$ cat config.mk
export PLATFORM = asap7
export DESIGN_NAME = writeback_stage_flat
export DESIGN_NICKNAME = d
export VERILOG_FILES = /design/src/rtl/writeback_stage_pkg.sv /design/src/rtl/writeback_stage_if.sv /design/src/rtl/writeback_stage_load_formatter.sv /design/src/rtl/writeback_stage.sv /design/src/flat_wrapper.sv
export SDC_FILE = /design/constraint.sdc
export NUM_CORES = 1
export LEC_CHECK = 0
export CORE_UTILIZATION = 45
export CORNER = TC
export DETAILED_ROUTE_END_ITERATION = 10
export DONT_BUFFER_PORTS = 1
export HOLD_SLACK_MARGIN = 8.0
export SLEW_MARGIN = 20
export SYNTH_ARGS = -nofsm -noshare
export SYNTH_HDL_FRONTEND = slang
export SYNTH_SLANG_ARGS = --single-unit
$ cat constraint.sdc
# times in ps, capacitances in fF
create_clock -name clk -period 350 [get_ports clk]
set_input_delay 52.5 -clock clk [delete_from_list [all_inputs] [get_ports clk]]
set_output_delay 52.5 -clock clk [all_outputs]
set_load 2 [all_outputs]
$ cat src/rtl/writeback_stage_pkg.sv
// Shared types and constants for the writeback stage: result select, load
// funct3 encodings and the MEM/WB pipeline register layout.
package writeback_stage_pkg;

  typedef enum logic [1:0] {
    WB_ALU = 2'd0,
    WB_MEM = 2'd1,
    WB_PC4 = 2'd2
  } wb_sel_e;

  localparam logic [2:0] F3_LB  = 3'b000;
  localparam logic [2:0] F3_LH  = 3'b001;
  localparam logic [2:0] F3_LW  = 3'b010;
  localparam logic [2:0] F3_LBU = 3'b100;
  localparam logic [2:0] F3_LHU = 3'b101;

  // wb_sel is kept raw so the reserved encoding 3 can be stored and decoded as ALU.
  typedef struct packed {
    logic        valid;
    logic        rd_we;
    logic [4:0]  rd_idx;
    logic [1:0]  wb_sel;
    logic [31:0] alu_result;
    logic [31:0] mem_rdata;
    logic [31:0] pc_plus4;
    logic [2:0]  ld_funct3;
    logic [1:0]  addr_lo;
  } mem_wb_t;

  function automatic logic [31:0] ext_byte(input logic [7:0] b, input logic is_signed);
    return {{24{is_signed & b[7]}}, b};
  endfunction

  function automatic logic [31:0] ext_half(input logic [15:0] h, input logic is_signed);
    return {{16{is_signed & h[15]}}, h};
  endfunction

endpackage

$ cat src/rtl/writeback_stage_if.sv
// Bundle of the MEM-stage inputs, the multi-cycle unit handshake and the
// register file write port. master = upstream/environment, slave = the stage.
interface writeback_stage_if #(
  parameter int CNT_W = 64
);
  logic              flush;
  logic              in_valid;
  logic              in_rd_we;
  logic [4:0]        in_rd_idx;
  logic [1:0]        in_wb_sel;
  logic [31:0]       in_alu_result;
  logic [31:0]       in_mem_rdata;
  logic [31:0]       in_pc_plus4;
  logic [2:0]        in_ld_funct3;
  logic [1:0]        in_addr_lo;

  // mc handshake: a transfer happens on a posedge where mc_valid & mc_ready;
  // the unit holds mc_valid/mc_rd_idx/mc_data stable until that edge.
  logic              mc_valid;
  logic [4:0]        mc_rd_idx;
  logic [31:0]       mc_data;
  logic              mc_ready;

  logic              hold_req;
  logic              wr_en;
  logic [4:0]        wr_idx;
  logic [31:0]       wr_data;
  logic [CNT_W-1:0]  retire_count;

  modport master (
    output flush, in_valid, in_rd_we, in_rd_idx, in_wb_sel, in_alu_result,
           in_mem_rdata, in_pc_plus4, in_ld_funct3, in_addr_lo,
           mc_valid, mc_rd_idx, mc_data,
    input  mc_ready, hold_req, wr_en, wr_idx, wr_data, retire_count
  );

  modport slave (
    input  flush, in_valid, in_rd_we, in_rd_idx, in_wb_sel, in_alu_result,
           in_mem_rdata, in_pc_plus4, in_ld_funct3, in_addr_lo,
           mc_valid, mc_rd_idx, mc_data,
    output mc_ready, hold_req, wr_en, wr_idx, wr_data, retire_count
  );

endinterface

$ cat src/rtl/writeback_stage_load_formatter.sv
// Extracts the addressed byte/halfword lane from an aligned load word and
// sign- or zero-extends it; words and unknown funct3 pass through untouched.
module load_formatter
  import writeback_stage_pkg::*;
(
  input  logic [2:0]  i_funct3,
  input  logic [1:0]  i_addr_lo,
  input  logic [31:0] i_rdata,
  output logic [31:0] o_result
);

  logic [7:0]  w_byte;
  logic [15:0] w_half;

  always_comb begin
    w_byte = i_rdata[7:0];
    case (i_addr_lo)
      2'd0: w_byte = i_rdata[7:0];
      2'd1: w_byte = i_rdata[15:8];
      2'd2: w_byte = i_rdata[23:16];
      2'd3: w_byte = i_rdata[31:24];
      default: w_byte = i_rdata[7:0];
    endcase
    w_half = i_addr_lo[1] ? i_rdata[31:16] : i_rdata[15:0];
  end

  always_comb begin
    o_result = i_rdata;
    case (i_funct3)
      F3_LB:   o_result = ext_byte(w_byte, 1'b1);
      F3_LBU:  o_result = ext_byte(w_byte, 1'b0);
      F3_LH:   o_result = ext_half(w_half, 1'b1);
      F3_LHU:  o_result = ext_half(w_half, 1'b0);
      default: o_result = i_rdata;
    endcase
  end

endmodule

$ cat src/rtl/writeback_stage.sv
// Final pipeline stage: MEM/WB register, result select, register file write
// port shared with a multi-cycle unit, starvation hold and retire counter.
module writeback_stage
  import writeback_stage_pkg::*;
#(
  parameter int MC_MAX_WAIT = 4,
  parameter int CNT_W       = 64
) (
  input logic               clk,
  input logic               resetn,
  writeback_stage_if.slave  bus
);

  localparam int WAIT_W = $clog2(MC_MAX_WAIT + 1);
  localparam logic [WAIT_W-1:0] WAIT_MAX = WAIT_W'(MC_MAX_WAIT);

  mem_wb_t             r_wb;
  logic [WAIT_W-1:0]   r_wait_cnt;
  logic [CNT_W-1:0]    r_retire_count;

  logic [31:0]         w_load_data;
  logic [31:0]         w_result;
  logic                w_pipe_req;
  logic                w_mc_ready;
  logic                w_transfer;

  load_formatter u_load_formatter (
    .i_funct3  (r_wb.ld_funct3),
    .i_addr_lo (r_wb.addr_lo),
    .i_rdata   (r_wb.mem_rdata),
    .o_result  (w_load_data)
  );

  always_comb begin
    case (r_wb.wb_sel)
      WB_MEM:  w_result = w_load_data;
      WB_PC4:  w_result = r_wb.pc_plus4;
      default: w_result = r_wb.alu_result;
    endcase
  end

  assign w_pipe_req = r_wb.valid & r_wb.rd_we & (r_wb.rd_idx != 5'd0);
  // Pipeline always wins the port; gating with resetn keeps it silent in reset.
  assign w_mc_ready = ~w_pipe_req & resetn;
  assign w_transfer = bus.mc_valid & w_mc_ready;

  always_ff @(posedge clk or negedge resetn) begin
    if (!resetn) begin
      r_wb           <= '0;
      r_wait_cnt     <= '0;
      r_retire_count <= '0;
    end else begin
      r_wb.valid <= bus.in_valid & ~bus.flush;
      if (bus.in_valid) begin
        r_wb.rd_we      <= bus.in_rd_we;
        r_wb.rd_idx     <= bus.in_rd_idx;
        r_wb.wb_sel     <= bus.in_wb_sel;
        r_wb.alu_result <= bus.in_alu_result;
        r_wb.mem_rdata  <= bus.in_mem_rdata;
        r_wb.pc_plus4   <= bus.in_pc_plus4;
        r_wb.ld_funct3  <= bus.in_ld_funct3;
        r_wb.addr_lo    <= bus.in_addr_lo;
      end
      if (r_wb.valid) begin
        r_retire_count <= r_retire_count + CNT_W'(1);
      end
      // Counts consecutive refused cycles of one pending mc result.
      if (!bus.mc_valid || w_transfer) begin
        r_wait_cnt <= '0;
      end else if (r_wait_cnt != WAIT_MAX) begin
        r_wait_cnt <= r_wait_cnt + WAIT_W'(1);
      end
    end
  end

  always_comb begin
    bus.wr_en   = 1'b0;
    bus.wr_idx  = 5'd0;
    bus.wr_data = 32'd0;
    if (resetn) begin
      if (w_pipe_req) begin
        bus.wr_en   = 1'b1;
        bus.wr_idx  = r_wb.rd_idx;
        bus.wr_data = w_result;
      end else if (bus.mc_valid && (bus.mc_rd_idx != 5'd0)) begin
        bus.wr_en   = 1'b1;
        bus.wr_idx  = bus.mc_rd_idx;
        bus.wr_data = bus.mc_data;
      end
    end
  end

  assign bus.mc_ready     = w_mc_ready;
  assign bus.hold_req     = resetn & bus.mc_valid & ~w_mc_ready & (r_wait_cnt == WAIT_MAX);
  assign bus.retire_count = r_retire_count;

endmodule
$ cat src/flat_wrapper.sv
// flat-port wrapper written by rule: the top's interface ports become plain ports
module writeback_stage_flat import writeback_stage_pkg::*;
#(
  parameter int MC_MAX_WAIT = 4,
  parameter int CNT_W       = 64
)
  (clk, resetn, bus_flush, bus_in_valid, bus_in_rd_we, bus_in_rd_idx, bus_in_wb_sel, bus_in_alu_result, bus_in_mem_rdata, bus_in_pc_plus4, bus_in_ld_funct3, bus_in_addr_lo, bus_mc_valid, bus_mc_rd_idx, bus_mc_data, bus_mc_ready, bus_hold_req, bus_wr_en, bus_wr_idx, bus_wr_data, bus_retire_count);
  writeback_stage_if #(.CNT_W(CNT_W)) bus_i ();
  input logic clk;
  input logic resetn;
  input wire logic [$bits(bus_i.flush)-1:0] bus_flush;
  input wire logic [$bits(bus_i.in_valid)-1:0] bus_in_valid;
  input wire logic [$bits(bus_i.in_rd_we)-1:0] bus_in_rd_we;
  input wire logic [$bits(bus_i.in_rd_idx)-1:0] bus_in_rd_idx;
  input wire logic [$bits(bus_i.in_wb_sel)-1:0] bus_in_wb_sel;
  input wire logic [$bits(bus_i.in_alu_result)-1:0] bus_in_alu_result;
  input wire logic [$bits(bus_i.in_mem_rdata)-1:0] bus_in_mem_rdata;
  input wire logic [$bits(bus_i.in_pc_plus4)-1:0] bus_in_pc_plus4;
  input wire logic [$bits(bus_i.in_ld_funct3)-1:0] bus_in_ld_funct3;
  input wire logic [$bits(bus_i.in_addr_lo)-1:0] bus_in_addr_lo;
  input wire logic [$bits(bus_i.mc_valid)-1:0] bus_mc_valid;
  input wire logic [$bits(bus_i.mc_rd_idx)-1:0] bus_mc_rd_idx;
  input wire logic [$bits(bus_i.mc_data)-1:0] bus_mc_data;
  output wire logic [$bits(bus_i.mc_ready)-1:0] bus_mc_ready;
  output wire logic [$bits(bus_i.hold_req)-1:0] bus_hold_req;
  output wire logic [$bits(bus_i.wr_en)-1:0] bus_wr_en;
  output wire logic [$bits(bus_i.wr_idx)-1:0] bus_wr_idx;
  output wire logic [$bits(bus_i.wr_data)-1:0] bus_wr_data;
  output wire logic [$bits(bus_i.retire_count)-1:0] bus_retire_count;
  assign bus_i.flush = bus_flush;
  assign bus_i.in_valid = bus_in_valid;
  assign bus_i.in_rd_we = bus_in_rd_we;
  assign bus_i.in_rd_idx = bus_in_rd_idx;
  assign bus_i.in_wb_sel = bus_in_wb_sel;
  assign bus_i.in_alu_result = bus_in_alu_result;
  assign bus_i.in_mem_rdata = bus_in_mem_rdata;
  assign bus_i.in_pc_plus4 = bus_in_pc_plus4;
  assign bus_i.in_ld_funct3 = bus_in_ld_funct3;
  assign bus_i.in_addr_lo = bus_in_addr_lo;
  assign bus_i.mc_valid = bus_mc_valid;
  assign bus_i.mc_rd_idx = bus_mc_rd_idx;
  assign bus_i.mc_data = bus_mc_data;
  assign bus_mc_ready = bus_i.mc_ready;
  assign bus_hold_req = bus_i.hold_req;
  assign bus_wr_en = bus_i.wr_en;
  assign bus_wr_idx = bus_i.wr_idx;
  assign bus_wr_data = bus_i.wr_data;
  assign bus_retire_count = bus_i.retire_count;
  writeback_stage #(.MC_MAX_WAIT(MC_MAX_WAIT), .CNT_W(CNT_W)) u_core (.clk(clk), .resetn(resetn), .bus(bus_i));
endmodule
# After elaboration in Yosys (flattened, before gate mapping)
# Cells that the tools add are included.
op_classes:
  n_addsub: 2
  n_eq_ne: 10
  n_mux: 15
  n_bitwise: 11
  reduce_logical: 8
op_table:
  columns: ["op", "n"]
  rows:
  - ["case mux 32 bit (4 select lines)", 1]
  - ["2-to-1 mux 32 bit", 3]
  - ["adder 64 x 1 -> 64 bit, second input constant", 1]
  - ["case mux 32 bit (2 select lines)", 1]
  - ["case mux 8 bit (4 select lines)", 1]
  - ["2-to-1 mux 16 bit", 1]
  - ["2-to-1 mux 5 bit", 3]
  - ["nonzero test 5 bit", 2]
  - ["equality test 3 bit, second input constant", 3]
  - ["bitwise AND 1 bit", 8]
  - ["equality test 2 bit, second input constant", 3]
  - ["2-to-1 mux 3 bit", 2]
  - ["equality test 2 x 1 -> 1 bit, second input constant", 2]
  - ["adder 3 x 1 -> 3 bit, second input constant", 1]
  - ["equality test 3 x 1 -> 1 bit, second input constant", 1]
  - ["zero test 3 bit", 1]
  - ["2-to-1 mux 1 bit", 3]
  - ["inequality test 3 bit, second input constant", 1]
  - ["NOT 1 bit", 3]
  - ["zero test 2 bit", 1]
  - ["nonzero test 2 bit", 1]
  - ["logical AND 1 bit", 1]
  - ["zero test 1 bit", 1]
  - ["logical OR 1 bit", 1]
totals:
  regBits: 177
  in_bits: 151
  output_inout_bits: 104
  elab_cells: 57

# Logic depth before layout (Yosys ltp)
# Gate-level depths: netlist of the first run.
logic_depth:
  ltp_word: 7
  depth_mapped: 8
  mapped_depth_nobuf: 6

# Modules after synthesis
# Synthesis of the first run repeated with hierarchy kept, for this count alone.
unflattened:
  cells_unflattened: 1087
  hier_area_um2: 149.226
modules_own_cells:
  columns: ["mod", "n_inst", "cells_each", "area_per_inst_um2", "seq_area_each_um2"]
  rows:
  - ["writeback_stage", 1, 997, 138.685, 67.097]
  - ["load_formatter", 1, 90, 10.541, 0.000]

# Worst setup path before layout of the first run
# Ideal clock, no wire load.
synth_timing:
  path_type: "reg2reg"
  from: "register u_core.r_retire_count[0], in the netlist u_core.bus.retire_count[0]"
  to: "register u_core.r_retire_count[60], in the netlist u_core.bus.retire_count[60]"
  setup_ps: 27.1
  t_arrival_ps: 341.7
  required_ps: 322.9
  path_slack_ps: -18.8
  path_stages_with_launch: 8
  path_buffers: 1
  synth_period_minus_slack_ps: 368.8
  cell_sequence: "DFFASRHQNx1 OR4x1 OR4x1 OR4x1 BUFx3 OR4x1 OR2x2 XNOR2x1"
synth_between:
  elab_chain_cells: 1
synth_lines:
  columns: ["item", "line", "text"]
  rows:
  - ["start: declaration", "writeback_stage.sv:19", "logic [CNT_W-1:0] r_retire_count;"]
  - ["start signal: assignment", "writeback_stage.sv:65", "r_retire_count <= r_retire_count + CNT_W'(1);"]
  - ["adder 64 x 1 -> 64 bit", "writeback_stage.sv:65", null]
# Every way passes these cells.
# A chain may end at the register's enable or synchronous reset.

# Final worst setup path of the first run
layout_timing:
  from: "register u_core.r_wb[1] (netlist name)"
  to: "output port bus_wr_data[28]"
layout_between:
  elab_chain_cells: 6
  elab_cells_between_ends: 10
  cone_classes: "eq/ne: 3; mux: 6; reduce/logical: 1"
layout_lines:
  columns: ["item", "line", "text"]
  rows:
  - ["start: declaration", "writeback_stage.sv:17", "mem_wb_t r_wb;"]
  - ["equality test 2 bit, or another cell as far along", "writeback_stage_load_formatter.sv:17", "case (i_addr_lo)"]
  - ["case mux 8 bit (4 select lines)", "writeback_stage_load_formatter.sv:17", null]
  - ["case mux 32 bit (4 select lines) *", "writeback_stage_load_formatter.sv:29", "case (i_funct3)"]
  - ["case mux 32 bit (2 select lines) *", "writeback_stage.sv:35", "case (r_wb.wb_sel)"]
  - ["2-to-1 mux 32 bit *", "writeback_stage.sv:81", "if (w_pipe_req) begin"]
  - ["2-to-1 mux 32 bit *", "writeback_stage.sv:80", "if (resetn) begin"]
  - ["end: declaration", "flat_wrapper.sv:28", "output wire logic [$bits(bus_i.wr_data)-1:0] bus_wr_data;"]
# Mark *: on every way between the ends. The rest lies on a longest branch, timed or not.

==> results.md, run 1 <==
- Status: complete, but fails checks
- Failing checks: setup timing
- Pre-antenna DRT Iters: 4
- P_leak: 149.4 nW
- Final setup fails: 40
- #FFs+latches synth: 177
- Worst path required time: slightly below 300 ps
- Die height: 19.97 um
- Root Driver: BUFx4
- # diodes: 0
- I/O Pins: 255
- Avg Cell Area, Syn: around 0.14 um2
- Register area share after synthesis: 0.4617
- Core ar.: 319.5 um2
- Relative slew slack: 0.02579
- Sw Share: 0.3238
- First-pass GRT wire length: 6088 um
- Setup TNS: -2773 ps
- Crit end category: primary output
- F_max: 2.283 GHz
- Power Internal: 0.9725 mW
- Hold Slack: 13.97 ps
- Clk buf depth: 2
- Most used DFF post-synth: DFFASRHQNx1
- Die width: 19.97 um
- Fraction of layout cells with a size suffix above 1: 0.4341
- Endpoints failing hold: 0
- Max-cap violation count: 0
- Overflow after GRT: 0
- Htree depth: 4
- Routed WL per cell: 2.326 um
- Via count: 12230
- Final instance area: 197.3 um2
- RSZ-0062 raised after global routing: yes
- Slew Viols, Final: 0
- # rows: 66
- Crit start category: register
- Antenna viol nets, final: 0
- Comb pwr share: 0.303
- Vias in the first global route: 11110
- Async S/R FF share, synth: 1.000
- I/O Buffers: 0
- Min Tclk post-route: 437.9 ps
- Final worst setup slack: -87.93 ps
- Synthesis warning total: 1
- Critical path class: reg -> out
- Hold Path Class: in -> async
- RePlAce Congestion: between 0.5 and 0.6
- Largest net degree at the start of global routing: 211
- Synth unique cells: 30
- Synth top cells by count: DFFASRHQNx1 (177), AO21x1 (155), NOR2x1 (142)
- GRT Total Usage: 0.1210
- Clock Skew: 6.193 ps
- Clock Power Share: 0.337
- DRC viols: 0
- Most common cell in the netlist: DFFASRHQNx1
- Synthesized area: 145.3 um2
- 1st-iter DRT viols: 246
- Vias per cell: 6.908
- Post-DP Area: roughly 160 um2
- Cells after Synth: 1019
- Worst skew pair latency: around 87 ps
- Area growth from synthesis to layout: 35.78%
- Routed WL: 4117 um
- Final period util: 1.251
- Initial Utilization: 0.4549
- CTS tree: built
- Power share of the sequential group: 0.360
- Top cells by area, synth: DFFASRHQNx1 (46%), AO21x1 (9.3%), NOR2x1 (8.5%), AND2x2 (4.0%), OAI22x1 (3.8%)
- Nets@finish: 1778
- Worst-Margin Slew: approximately 310 ps
- Clock Sinks: 177
- Worst VDD drop: 3.425 mV
- Psw: ~0.47 mW
- Clock slew at the register clock pins of the worst setup and hold paths: 17 ps
- CP Max Fanout: 8
- Pwr dens: 7290 nW/um2
- Total power draw: 1.438 mW
- Yosys top cell by area: DFFASRHQNx1
- CP arrival: approximately 390 ps
- Hpwl dp: 2726 um
- TritonCTS Buffers: 17
- Share of the synthesized area in the top cell type: 0.4617
- Die ar.: 398.8 um2
==> critical path, stage by stage (launching register included) <==
cell	delay, ps
DFFASRHQNx1	79
BUFx3	31
OA211x2	35
OA211x2	47
OA21x2	31
OR3x1	30
OA211x2	43
==> registers in the layout, indices dropped and copies added, names as in the netlist <==
register,cells
u_core.bus.retire_count,64
u_core.r_wait_cnt,3
u_core.r_wb,110
==> final cells by class <==
| class | instances | area, um2 |
|---|---|---|
| inverters | 82 | 3.616 |
| flip-flops and latches | 177 | 67.10 |
| tie cells | 177 | 7.742 |
| repair buffers | 474 | 38.78 |
| multi-input cells | 698 | 71.34 |
| clock inverters | 3 | 0.2624 |
| well taps | 132 | 3.849 |
| fillers | 1692 | 122.2 |
| clock buffers | 27 | 4.636 |
==> cell usage in the layout, fill, tap and decap left out, drive strengths merged <==
cell type / n
AND2: 67
AND3: 14
AND4: 2
AND5: 3
AO21: 155
AO32: 1
AOI21: 11
AOI211: 6
BUF: 501
DFFASRHQN: 177
INV: 85
NAND2: 8
NOR2: 142
NOR3: 3
OA21: 43
OA211: 42
OA22: 2
OA33: 6
OAI21: 13
OAI22: 38
OR2: 8
OR3: 63
OR4: 30
OR5: 11
TIEHI: 177
XNOR2: 28
XOR2: 2
==> power groups by stage <==
stage | clock network, mW | logic, mW | registers [mW]
finish | 0.485 | 0.435 | 0.518
global route | 0.504 | 0.455 | 0.521
CTS | 0.490 | 0.392 | 0.518
detailed placement | 0 | 0.291 | 0.529
global placement | 0 | 0.290 | 0.529
floorplan | 0 | 0.249 | 0.527
==> through the flow <==
step                std cells  setup slack [ps]  utilization
floorplan                1195            -16.32            -
detailed placement       1347            -7.366       0.5008
CTS                      1678            -92.62       0.5904
global placement         1347            -3.688       0.5008
finish                   1770            -87.93       0.6177
global route             1770            -98.04       0.6177
==> cells by family after synthesis <==
family	count (synthesis)	synth area share
simple gates	351	0.2188
buf+inv	146	0.05748
other cells	1	0.0003010
compound gates	314	0.2284
xor+xnor	30	0.03331
flops	177	0.4617
==> path summary, 6_finish.rpt <==
| path | end | slack [ps] | depth (start not counted) | start |
|---|---|---|---|---|
| setup / recovery | bus_wr_data[28] | -88 | 6 | u_core.r_wb[1]$_DFFE_PN0P_ |
| hold / removal | u_core.r_wb[61]$_DFFE_PN0P_ | 14 | 4 | resetn |
| setup reg to reg | u_core.bus.retire_count[54]$_DFFE_PN0P_ | 3 | 6 | u_core.r_wb[109]$_DFF_PN0_ |
| hold reg to reg | u_core.bus.retire_count[41]$_DFFE_PN0P_ | 65 | 1 | u_core.bus.retire_count[41]$_DFFE_PN0P_ |
| max in group asynchronous | u_core.r_wb[70]$_DFFE_PN0P_ | 146 | 6 | resetn |
| min in group clk | u_core.r_wb[2]$_DFFE_PN0P_ | 15 | 4 | bus_in_valid |
==> per-layer routing <==
| metal | vias to the layer above | track usage | share of wire | routed length [um] |
|---|---|---|---|---|
| M1 | 4568 | - | - | - |
| M2 | 6713 | 0.2643 | 0.35 | 1439 |
| M3 | 823 | 0.2438 | 0.50 | 2053 |
| M4 | 124 | 0.04960 | 0.12 | 474 |
| M5 | 0 | 0.03544 | 0.036 | 148 |
| M6 | 0 | 0 | 0 | 0 |
| M7 | - | 0 | 0 | 0 |
==> timing repair <==
action                                  in CTS  in global routing
pin swaps                                   57                 21
hold endpoints to repair                   289                129
hold buffers                               280                 72
setup buffers                               16                 18
endpoints found under the setup margin      51                 52
gates cloned                                 5                  0
Note: power is estimated with default switching activity, not from simulation.
==> run 2: changes to the inputs <==
- PLACE_DENSITY: not set -> 0.73
- clock period: 350 -> 545 ps (I/O delays scaled with it)
==> run 2 against run 1 <==
  * The flow now finishes without violations
  * Sequential cell count unchanged
  * Final area shrank 13%
  * Sequential power fell by 34%
==> results.md, run 2 (synthesis results as in run 1) <==
- Crit end category: primary output
- Pwr dens: 5044 nW/um2
- Pre-antenna DRT Iters: 4
- Worst setup path end: bus_wr_data[31]
- Post-placement cell count: 1273
- Reg-to-Reg End: u_core.bus.retire_count[54]$_DFFE_PN0P_
- Worst VDD drop: around 2.6 mV
- CTS tree: built
- Crit-path leading delay family: compound AO/OA/AOI/OAI gates
- Core ar.: about 320 um2
- 1st-iter DRT viols: between 400 and 500
- Htree depth: 4
- Post-Route Utilization: 0.5379
- F_max: between 1.5 and 2 GHz
- RePlAce Congestion: between 0.6 and 0.7
- I/O Pins: 255
- CP arrival: 451 ps
- DRC viols: 0
- Crit path cell chain: NAND2x1 > OA211x2 > OA211x2 > OA21x2 > OR4x1 > OA211x2
- Vias per cell: 7.480
- Worst skew pair latency: a little under 90 ps
- P_leak: 116.0 nW
- # diodes: 0
- Die height: 19.97 um
- Largest register by flop count: u_core.r_wb
- Via count: around 11000
- Fraction of layout cells with a size suffix above 1: 0.2995
- Final instance area: between 150 and 200 um2
- Worst path required time: 463 ps
- Buf+Inv Stages, Crit Path: 0
- Endpoints failing hold: 0
- GRT Total Usage: 0.1075
- Root Driver: BUFx4
- Hpwl dp: between 2000 and 3000 um
- Commonest non-fill, non-tap cells in the layout: DFFASRHQNx1 (177), TIEHIx1 (177), BUFx2 (164), AO21x1 (155), NOR2x1 (142)
- Die ar.: 398.8 um2
- Initial Utilization: 0.4549
- Crit start category: register
- Critical path's largest stage delay: 110 ps
- R2R Path Start: u_core.r_wb[109]$_DFF_PN0_
- Post-route insts no fill: 1471
- Clock Skew: 7.231 ps
- Clock Sinks: 177
- Routed WL: 3659 um
- Vias in the first global route: 9639
- Routed WL per cell: 2.487 um
- Final period util: 0.9774
- R2R Setup Slk: 110 ps
- TritonCTS Buffers: 17
- Worst R2R Path Depth: 7
- Clock slew at the register clock pins of the worst setup and hold paths: 19 ps
- Max-cap violation count: 0
- Setup TNS: 0 ps
- Clk buf depth: 2
- Overflow after GRT: 0
- Relative slew slack: 0.3099
- Nets@finish: 1477
- # rows: 66
- Max FFs per register: 110
- Worst path depth: 6
- Largest net degree at the start of global routing: 220
- First-pass GRT wire length: 5402 um
- Post-DP Area: 153.0 um2
- Worst slack, placed: 113.9 ps
- CP most frequent cell: OA211x2
- Die width: 19.97 um
- Worst-Margin Slew: around 220 ps
- CP Max Fanout: 16
- RSZ-0062 raised after global routing: no
- Final worst setup slack: 12.30 ps
- Min Tclk post-route: ~530 ps
- Final setup fails: 0
- Antenna viol nets, final: 0
- Status: complete, no violations
- Slew Viols, Final: 0
- Critical path class: reg -> out
- Hold Path Class: in -> async
- I/O Buffers: 0
- CP startpoint: u_core.r_wb[1]$_DFFE_PN0P_
- Area growth from synthesis to layout: 18.24%
- Slowest CP cell: DFFASRHQNx1
-- run 2: cell count changes in the layout (fill, tap and decap cells not counted), sizes merged --
cell,change
BUF,-301
INV,+4
OA21,-2
CKINVDC,+1
OA211,-1
-- run 2: worst min path at each step --
stage,to,startpoint,cells past startpoint,slack [ps]
final,u_core.r_wb[28]$_DFFE_PN0P_,resetn,2,10
after floorplan,u_core.bus.retire_count[24]$_DFFE_PN0P_,u_core.bus.retire_count[24]$_DFFE_PN0P_,1,59
after global placement,u_core.bus.retire_count[24]$_DFFE_PN0P_,u_core.bus.retire_count[24]$_DFFE_PN0P_,1,64
after global routing,u_core.r_wb[15]$_DFFE_PN0P_,bus_in_pc_plus4[10],2,8
after detailed placement,u_core.bus.retire_count[24]$_DFFE_PN0P_,u_core.bus.retire_count[24]$_DFFE_PN0P_,1,62
after CTS,u_core.r_wb[69]$_DFFE_PN0P_,bus_in_alu_result[0],2,8
-- run 2: metrics by stage --
stage / power (mW) / hold slack, ps
6_report: 0.8668 / 9.524
5_1_grt: 0.8931 / 8.016
4_1_cts: 0.8578 / 8.398
3_5_place_dp: 0.5058 / 62.34
3_3_place_gp: 0.5045 / 63.55
2_1_floorplan: 0.4985 / 59.40
-- run 2: repair_timing --
item | CTS | global route
endpoints found under the hold margin | 287 | 64
hold buffers | 125 | 38
setup buffers | 0 | 0
-- run 2: where the power goes --
part / switching, mW / internal, mW / total, mW
Clock: 0.152 / 0.176 / 0.328
Combinational: 0.102 / 0.0967 / 0.198
Sequential: 0.0358 / 0.305 / 0.341
Total: 0.289 / 0.577 / 0.867
-- run 2: area by class of cell --
class                           count  area [um2]
Tie cell                          177       7.742
Inverter                           82       3.587
Clock inverter                      8       1.021
Sequential cell                   177       67.10
Timing Repair Buffer              176       14.23
Clock buffer                       24       4.476
Multi-Input combinational cell    695       69.84
Fill cell                        1638       147.6
Tap cell                          132       3.849
-- run 2: routing by layer --
metal,vias up,GRT usage,wire [um]
M7,-,0,0
M6,0,0,3
M5,2,0.03232,145
M4,127,0.05626,537
M3,876,0.2027,1713
M2,6036,0.2401,1259
M1,3962,-,-
-- run 2: worst reg2reg max path, stage by stage (launching register included) --
cell	delay (ps)
DFFASRHQNx1	57
BUFx3	31
OR4x1	53
OR4x1	59
OR4x1	79
OR3x1	67
OR3x1	40
XNOR2x2	31
==> run 3: changes to the inputs <==
- clock period: 545 -> 519 ps (I/O delays scaled with it)
==> run 3 against run 2 <==
  * The flow now finishes with violations (slew limit)
  * Register-to-register slack got worse by 9 ps
  * Sequential share of layout area decreased by 1.2 points
  * Count of clock-buffer cells in the layout decreased by 5
  * Non-clock buffer count increased by 65
  * Sequential power increased by 5%
  * Final area increased by 3.1%
  * Global-route usage increased by 0.22 points
  * Critical path depth unchanged
  * Setup slack improved by 2.2 ps
  * Critical path type unchanged
  * Critical endpoint unchanged
==> results.md, run 3 (synthesis results as in run 1) <==
- Htree depth: 4
- Post-placement cell count: around 1300
- Via count: 11310
- CP arrival: 427 ps
- CP startpoint: u_core.r_wb[0]$_DFFE_PN0P_
- Final period util: 0.9721
- Clock Power Share: 0.366
- Worst-Margin Slew: between 400 and 500 ps
- Sw Share: 0.3499
- Largest net degree at the start of global routing: 220
- Die width: 19.97 um
- R2R Setup Slk: 101 ps
- Root Driver: BUFx4
- M4 usage: 0.05385
- Commonest non-fill, non-tap cells in the layout: BUFx2 (224), DFFASRHQNx1 (177), TIEHIx1 (177), AO21x1 (155), NOR2x1 (142)
- Hold Path Class: in -> reg
- Clock slew at the register clock pins of the worst setup and hold paths: 18 ps
- Critical path class: reg -> out
- Routed WL: 3669 um
- Nets@finish: 1542
- Endpoints failing hold: 0
- F_max: between 1.5 and 2 GHz
- Vias per cell: 7.364
- Min Tclk post-route: 504.5 ps
- M2 Track Usage GR: 0.2373
- Post-DP Area: 153.0 um2
- RSZ-0062 raised after global routing: no
- Pre-antenna DRT Iters: 4
- Fraction of layout cells with a size suffix above 1: 0.3319
- Commonest non-fill, non-tap cell in the layout: BUFx2
- Worst VDD drop: 2.277 mV
- Worst skew pair latency: 88 ps
- # diodes: 0
- # rows: 66
- Post-route insts no fill: approximately 1500
- Clock Skew: 6.734 ps
- Failing checks: slew limit
- Crit end category: primary output
- Largest register by flop count: u_core.r_wb
- RePlAce Congestion: 0.6075
- Final instance area: 177.1 um2
- Fill cells: 1672
- Final setup fails: 0
- Power Internal: 0.6015 mW
- Slew Viols, Final: 119
- R2R Path Start: u_core.r_wb[109]$_DFF_PN0_
- CTS tree: built
- Worst path required time: 441 ps
- Setup TNS: 0 ps
- Die ar.: between 300 and 400 um2
- Psw: 0.3238 mW
- M3 Usage GRT: 0.2171
- I/O Buffers: 0
- Power share of the sequential group: 0.385
- Core ar.: 319.5 um2
- Status: complete, but fails checks
- Die height: between 15 and 20 um
- GRT Total Usage: 0.1098
- Comb pwr share: 0.249
- DRC viols: 0
- 1st-iter DRT viols: about 340
- Clock Sinks: ~180
- I/O Pins: between 200 and 300
- Crit start category: register
- Top Usage Layer GRT: M2
- Relative slew slack: -0.4574
- Area growth from synthesis to layout: 21.86%
- Worst R2R Path Depth: 6
- Reg-to-Reg End: u_core.bus.retire_count[56]$_DFFE_PN0P_
- Total power draw: 0.9255 mW
- Pwr dens: 5226 nW/um2
- CP Max Fanout: 16
- Hpwl dp: 2582 um
- Max-cap violation count: 0
- Vias in the first global route: 10230
- TritonCTS Buffers: 17
- Clk buf depth: 2
- Routed WL per cell: 2.389 um
- Initial Utilization: 0.4549
- Max FFs per register: 110
- First-pass GRT wire length: 5568 um
- Antenna viol nets, final: 0
- Worst setup path end: bus_wr_data[31]
- Overflow after GRT: 0
- P_leak: roughly 120 nW
## run 3: cell types whose count changed in the layout (fill, tap and decap cells not counted), moves of 2 or more
cell	before	now
INVx3	2	0
CKINVDCx8	0	2
BUFx2	164	224
BUFx10	19	17
CKINVDCx5p33	0	2
INVx5	0	5
INVx6	3	1
BUFx3	9	11
## run 3: how the worst min path moves through the flow
stage | endpoint | slack (ps) | startpoint | depth (start not counted)
2_1_floorplan | u_core.bus.retire_count[0]$_DFFE_PN0P_ | 57 | resetn | 0
3_3_place_gp | u_core.r_wb[88]$_DFFE_PN0P_ | 60 | resetn | 0
3_5_place_dp | u_core.r_wb[24]$_DFFE_PN0P_ | 62 | resetn | 0
4_1_cts | u_core.r_wb[37]$_DFFE_PN0P_ | 8 | bus_in_mem_rdata[0] | 2
5_1_grt | u_core.r_wb[67]$_DFFE_PN0P_ | 8 | bus_in_valid | 2
6_report | u_core.r_wb[67]$_DFFE_PN0P_ | 14 | bus_in_valid | 2
## run 3: per-layer routing
| layer | vias to the layer above | routed length [um] |
|---|---|---|
| M7 | - | 0 |
| M6 | 0 | 0 |
| M5 | 2 | 137 |
| M4 | 124 | 566 |
| M3 | 895 | 1773 |
| M2 | 6197 | 1191 |
| M1 | 4093 | - |
## run 3: stage by stage
step	util	hold slack [ps]	worst slack, ps
floorplan	-	56.69	135.7
global placement	0.4790	60.24	100.5
detailed placement	0.4790	61.57	95.91
CTS	0.5473	8.198	13.66
global route	0.5544	8.290	1.807
finish	0.5544	13.86	14.50
## run 3: power by group through the flow
stage | logic, mW | registers, mW | clock network [mW]
after global placement | 0.166 | 0.364 | 0
after floorplan | 0.168 | 0.356 | 0
after CTS | 0.215 | 0.357 | 0.344
after global routing | 0.240 | 0.359 | 0.355
final | 0.231 | 0.357 | 0.338
after detailed placement | 0.167 | 0.364 | 0
## run 3: layout make-up
class	count	area, um2	area share
clock inverters	13	2.172	0.01227
inverters	82	3.587	0.02025
well taps	132	3.849	0.02173
multi-input cells	695	69.84	0.3943
repair buffers	241	19.07	0.1077
flip-flops and latches	177	67.10	0.3789
tie cells	177	7.742	0.04371
clock buffers	19	3.747	0.02116
## run 3: repair_timing
action	4_1_cts	5_1_grt
endpoints found under the setup margin	1	0
hold buffers	212	13
setup buffers	4	0
endpoints found under the hold margin	287	67
## run 3: worst max-delay path: stages (launching register included)
cell and delay (ps):
DFFASRHQNx1 93, AND2x2 37, OA211x2 37, OA211x2 53, OA21x2 35, OR4x1 40
OA211x2 45
